$ cat src/rtl/vga_timing_gen.sv
// vga_timing_gen: single-clock VGA raster timing with pixel-tick enable, colour bars and registered outputs
module vga_timing_gen #(
    parameter int   CLK_DIV   = 4,
    parameter int   CNT_W     = 10,
    parameter int   COLOR_W   = 2,
    parameter int   H_VIS     = 640,
    parameter int   H_FP      = 16,
    parameter int   H_SYNC    = 96,
    parameter int   H_BP      = 48,
    parameter int   V_VIS     = 480,
    parameter int   V_FP      = 10,
    parameter int   V_SYNC    = 2,
    parameter int   V_BP      = 33,
    parameter logic SYNC_POL  = 1'b0,
    parameter int   BAR_SHIFT = 6
) (
    input  logic                 clk,
    input  logic                 resetN,
    input  logic [3*COLOR_W-1:0] rgbContent,
    input  logic                 patternEn,
    output logic [CNT_W-1:0]     horCnt,
    output logic [CNT_W-1:0]     verCnt,
    output logic                 pixTick,
    output logic [COLOR_W-1:0]   vgaRed,
    output logic [COLOR_W-1:0]   vgaGreen,
    output logic [COLOR_W-1:0]   vgaBlue,
    output logic                 hSync,
    output logic                 vSync,
    output logic                 sActive,
    output logic                 lineStart,
    output logic                 frameStart
);
    localparam int DIV_W = CLK_DIV > 1 ? $clog2(CLK_DIV) : 1;
    localparam logic [DIV_W-1:0] DIV_LAST = DIV_W'(CLK_DIV - 1);
    localparam logic [CNT_W-1:0] H_LAST   = CNT_W'(H_VIS + H_FP + H_SYNC + H_BP - 1);
    localparam logic [CNT_W-1:0] V_LAST   = CNT_W'(V_VIS + V_FP + V_SYNC + V_BP - 1);
    localparam logic [CNT_W-1:0] H_VIS_C  = CNT_W'(H_VIS);
    localparam logic [CNT_W-1:0] V_VIS_C  = CNT_W'(V_VIS);
    localparam logic [CNT_W-1:0] HS_BEG   = CNT_W'(H_VIS + H_FP);
    localparam logic [CNT_W-1:0] HS_END   = CNT_W'(H_VIS + H_FP + H_SYNC);
    localparam logic [CNT_W-1:0] VS_BEG   = CNT_W'(V_VIS + V_FP);
    localparam logic [CNT_W-1:0] VS_END   = CNT_W'(V_VIS + V_FP + V_SYNC);

    logic [DIV_W-1:0]   div, divNext;
    logic               act, hsAct, vsAct;
    logic [2:0]         bar;
    logic [COLOR_W-1:0] srcR, srcG, srcB;

    always_comb begin
        divNext = div == DIV_LAST ? '0 : div + 1'b1;
        act     = horCnt < H_VIS_C && verCnt < V_VIS_C;
        hsAct   = horCnt >= HS_BEG && horCnt < HS_END;
        vsAct   = verCnt >= VS_BEG && verCnt < VS_END;
        bar     = horCnt[BAR_SHIFT+2:BAR_SHIFT];
        srcR    = patternEn ? {COLOR_W{bar[0]}} : rgbContent[COLOR_W-1:0];
        srcG    = patternEn ? {COLOR_W{bar[1]}} : rgbContent[2*COLOR_W-1:COLOR_W];
        srcB    = patternEn ? {COLOR_W{bar[2]}} : rgbContent[3*COLOR_W-1:2*COLOR_W];
    end

    // pixTick is registered so it is 0 in reset even when CLK_DIV=1
    always_ff @(posedge clk) begin
        if (!resetN) begin
            div        <= '0;
            pixTick    <= 1'b0;
            horCnt     <= '0;
            verCnt     <= '0;
            vgaRed     <= '0;
            vgaGreen   <= '0;
            vgaBlue    <= '0;
            sActive    <= 1'b0;
            lineStart  <= 1'b0;
            frameStart <= 1'b0;
            hSync      <= ~SYNC_POL;
            vSync      <= ~SYNC_POL;
        end else begin
            div        <= divNext;
            pixTick    <= divNext == DIV_LAST;
            lineStart  <= pixTick && horCnt == '0;
            frameStart <= pixTick && horCnt == '0 && verCnt == '0;
            if (pixTick) begin
                horCnt   <= horCnt == H_LAST ? '0 : horCnt + 1'b1;
                if (horCnt == H_LAST)
                    verCnt <= verCnt == V_LAST ? '0 : verCnt + 1'b1;
                sActive  <= act;
                hSync    <= hsAct ? SYNC_POL : ~SYNC_POL;
                vSync    <= vsAct ? SYNC_POL : ~SYNC_POL;
                vgaRed   <= act ? srcR : '0;
                vgaGreen <= act ? srcG : '0;
                vgaBlue  <= act ? srcB : '0;
            end
        end
    end
endmodule
$ cat config.mk
export PLATFORM = asap7
export DESIGN_NAME = vga_timing_gen
export DESIGN_NICKNAME = d
export VERILOG_FILES = /design/src/rtl/vga_timing_gen.sv
export SDC_FILE = /design/constraint.sdc
export NUM_CORES = 1
export LEC_CHECK = 0
export BUFFER_PORTS_ARGS = -buffer_cell BUFx2_ASAP7_75t_R
export CORE_MARGIN = 2.5
export CORE_UTILIZATION = 40
export CORNER = WC
export CTS_CLUSTER_SIZE = 20
export DETAILED_ROUTE_END_ITERATION = 6
export PLACE_DENSITY = 0.59
export SLEW_MARGIN = 20
export SYNTH_ARGS = -nofsm -noshare
export SYNTH_HDL_FRONTEND = slang
export SYNTH_SLANG_ARGS = --single-unit
$ cat constraint.sdc
# times in ps, capacitances in fF
create_clock -name clk -period 600 [get_ports clk]
set_input_delay 120 -clock clk [delete_from_list [all_inputs] [get_ports clk]]
set_output_delay 120 -clock clk [all_outputs]
set_load 2 [all_outputs]
==> metrics.txt <==
post-CTS sizing=0; worst slew pin tran=~160 ps; share of layout cells above drive strength 1=approximately 45%; crit end category=flip-flop; Final Setup Violations=0; sum of negative setup slack=0 ps; die height=13.2 microns; Syn Nets=around 230; max_cap viols=0; clock latency on the worst-skew pair=about 79 ps; # fillers=approximately 370; RSZ-0062 raised after global routing=no; Via density=6.18; via count=about 1900; Hold Vio Cnt, Final=0; Pre-antenna DRT Iters=3; Lkg Pwr=between 400 and 500 nW; placed cell count=between 300 and 400; Placement Rows=29; grt total ovfl=0; Routed Antenna Nets=0; Longest Clk Path Bufs=2; Pint=65.9 uW; M3 Wirelength=between 200 and 300 microns; # clock sinks=34; ANT cells=0; Final nets=259; Final Slew Violations=0; HPWL reported at the end of detailed placement=~430 microns; multi-input combinational cell area=between 10 and 15 sq um; status=finished, final reports clean; Comb pwr share=approximately 7.8%; yosys warns=1; M2 wire length=between 200 and 250 microns; ys flop type=DFFHQNx1; PortBufs=40; Starting Density=a little over two fifths; fmax=2120 MHz; ranking of synthesized cells by area=DFFHQNx1, AND2x2, INVx1, OA21x2, OR3x1; Post-synth top cells=INVx1, DFFHQNx1, AND2x2; Slew HR=48.9%; drt total wl=approximately 570 microns; Post-Syn Area=around 27 sq um; cells after synthesis=~220; Worst Clk Skew=between 7 and 8 ps; Layout area overhead=14.6%; Cell variety after synth=34; sequential power share=approximately three fifths; Sw Share=26.0%; Crit Path Max Fanout=12; Tmin final=between 400 and 500 ps; switching pwr=roughly 23 uW; CP startpoint kind=flip-flop; Final Cycle Share=between 70 and 80%; die width=between 10 and 15 microns; 1st-iter DRT viols=21; Avg WL per Cell=1.83 microns; GPL Wtd Cong=0.526; clock-pin slew on the worst setup and hold paths=56 ps; TritonCTS buffer count=5; root buffer cell=BUFx2; Synth Area per Inst=around 0.12 sq um; most common cell in the netlist=INVx1; Non-Filler Instances=around 310; DR WL M4=about 50 microns; leading area contributor after synthesis=DFFHQNx1; post-synthesis async set-or-reset flop share=0%; clock power share=approximately a third; P per Cell Area=around 2900 mW/mm^2; #FFs+latches synth=34; Crit Path Category=reg2reg; Hold Crit Class=reg2reg; Total GRT Usage=under 10%; CTS H-tree depth=2; die area=174 sq um; CTS tree=built; IO Count=~40; DRC violations left=0; first-pass GRT wire length=between 800 and 900 microns; largest net degree at the start of global routing=30; number of global-route vias before repair=1773; share of Yosys cell area claimed by the top area cell type=36.9%; worst vdd ir=0.000847 V; core outline area=between 60 and 70 sq um; Hold Buf Count CTS=0; CP required=658 ps; register area share after synthesis=between 30% and 40%; Reg area=between 9 and 10 sq um; Worst EP arrival=530 ps; # Post-CTS Setup Buffers=0
-- power groups by stage --
stage | Sequential [mW] | Clock [mW] | Combinational [mW]
final | 0.0541 | 0.0285 | 0.00701
after floorplan | 0.0565 | 0 | 0.00528
after detailed placement | 0.0565 | 0 | 0.00713
after CTS | 0.0542 | 0.0291 | 0.00714
after global placement | 0.0564 | 0 | 0.00713
after global routing | 0.0542 | 0.0311 | 0.00743
-- per-layer routing --
layer / vias up / part of all wire [%] / GRT usage (%)
M5: 0 / 3.7 / 1.16
M2: 1004 / 43 / 8.69
M4: 29 / 8.8 / 2.11
M7: - / 0 / 0
M6: 0 / 0 / 0
M1: 797 / - / -
M3: 81 / 44 / 7.17
-- cell usage in the layout, fill, tap and decap left out --
master	count
BUFx2	46
INVx1	36
DFFHQNx1	34
AND2x2	24
OA21x2	14
OR3x1	11
AND3x1	10
AO21x1	8
NAND2x1	8
AND4x1	7
OR4x1	6
AND5x1	6
NOR2x1	5
OR5x1	4
AO31x2	4
INVx3	3
OA31x2	3
AND3x2	3
OR4x2	3
OR2x2	2
OA211x2	2
NOR3x1	2
XOR2x2	2
OR2x6	1
AO21x2	1
NAND3x1	1
OAI21x1	1
OR2x4	1
XNOR2x2	1
AND4x2	1
INVx5	1
-- worst max-delay path, cell delays in order (launching register included) --
cell      delay [ps]
DFFHQNx1         109
OR5x1            118
NOR2x1            99
AND5x1            83
OA211x2           40
-- flip-flops by register name (all words and copies together) (netlist names) --
register	cells
div	2
frameStart	1
hSync	1
horCnt	10
lineStart	1
pixTick	1
sActive	1
vSync	1
verCnt	10
vgaBlue	2
vgaGreen	2
vgaRed	2
-- area by class of cell --
class                           count  area share (%)
Multi-Input combinational cell    131            45.3
Tap cell                           58            5.49
Inverter                           37            5.35
Clock inverter                      3           0.805
Sequential cell                    34            32.2
Clock buffer                        5            1.18
Timing Repair Buffer               41            9.71
-- cell families (layout without fill, tap and decap cells) --
logic type / count (synthesis) / in the layout / share of synthesized area [%]
compound gates: 33 / 33 / 15.5
xor+xnor: 3 / 3 / 1.79
simple gates: 95 / 95 / 34.6
buf+inv: 51 / 86 / 11.2
flops: 34 / 34 / 36.9
-- through the flow --
step           area, sq um  hold slack, ps  power [mW]  worst slack (ps)  util (%)
3_3_place_gp          30.2             100      0.0636               137      47.3
2_1_floorplan         26.9            96.5      0.0618               202         -
3_5_place_dp          30.2             102      0.0636               136      47.3
6_report              30.8             100      0.0897               128      48.2
4_1_cts               30.8             102      0.0904               125      48.2
5_1_grt               30.8             104      0.0927               107      48.2
-- final timing paths --
kind / from / endpoint / slack, ps / cells past startpoint
setup / recovery: horCnt[2] / verCnt[4] / 128 / 4
hold / removal: div[0] / div[0] / 100 / 1
setup reg to reg: horCnt[2] / verCnt[4] / 128 / 4
hold reg to reg: div[0] / div[0] / 100 / 1
Power figures use the tool's default switching activity.
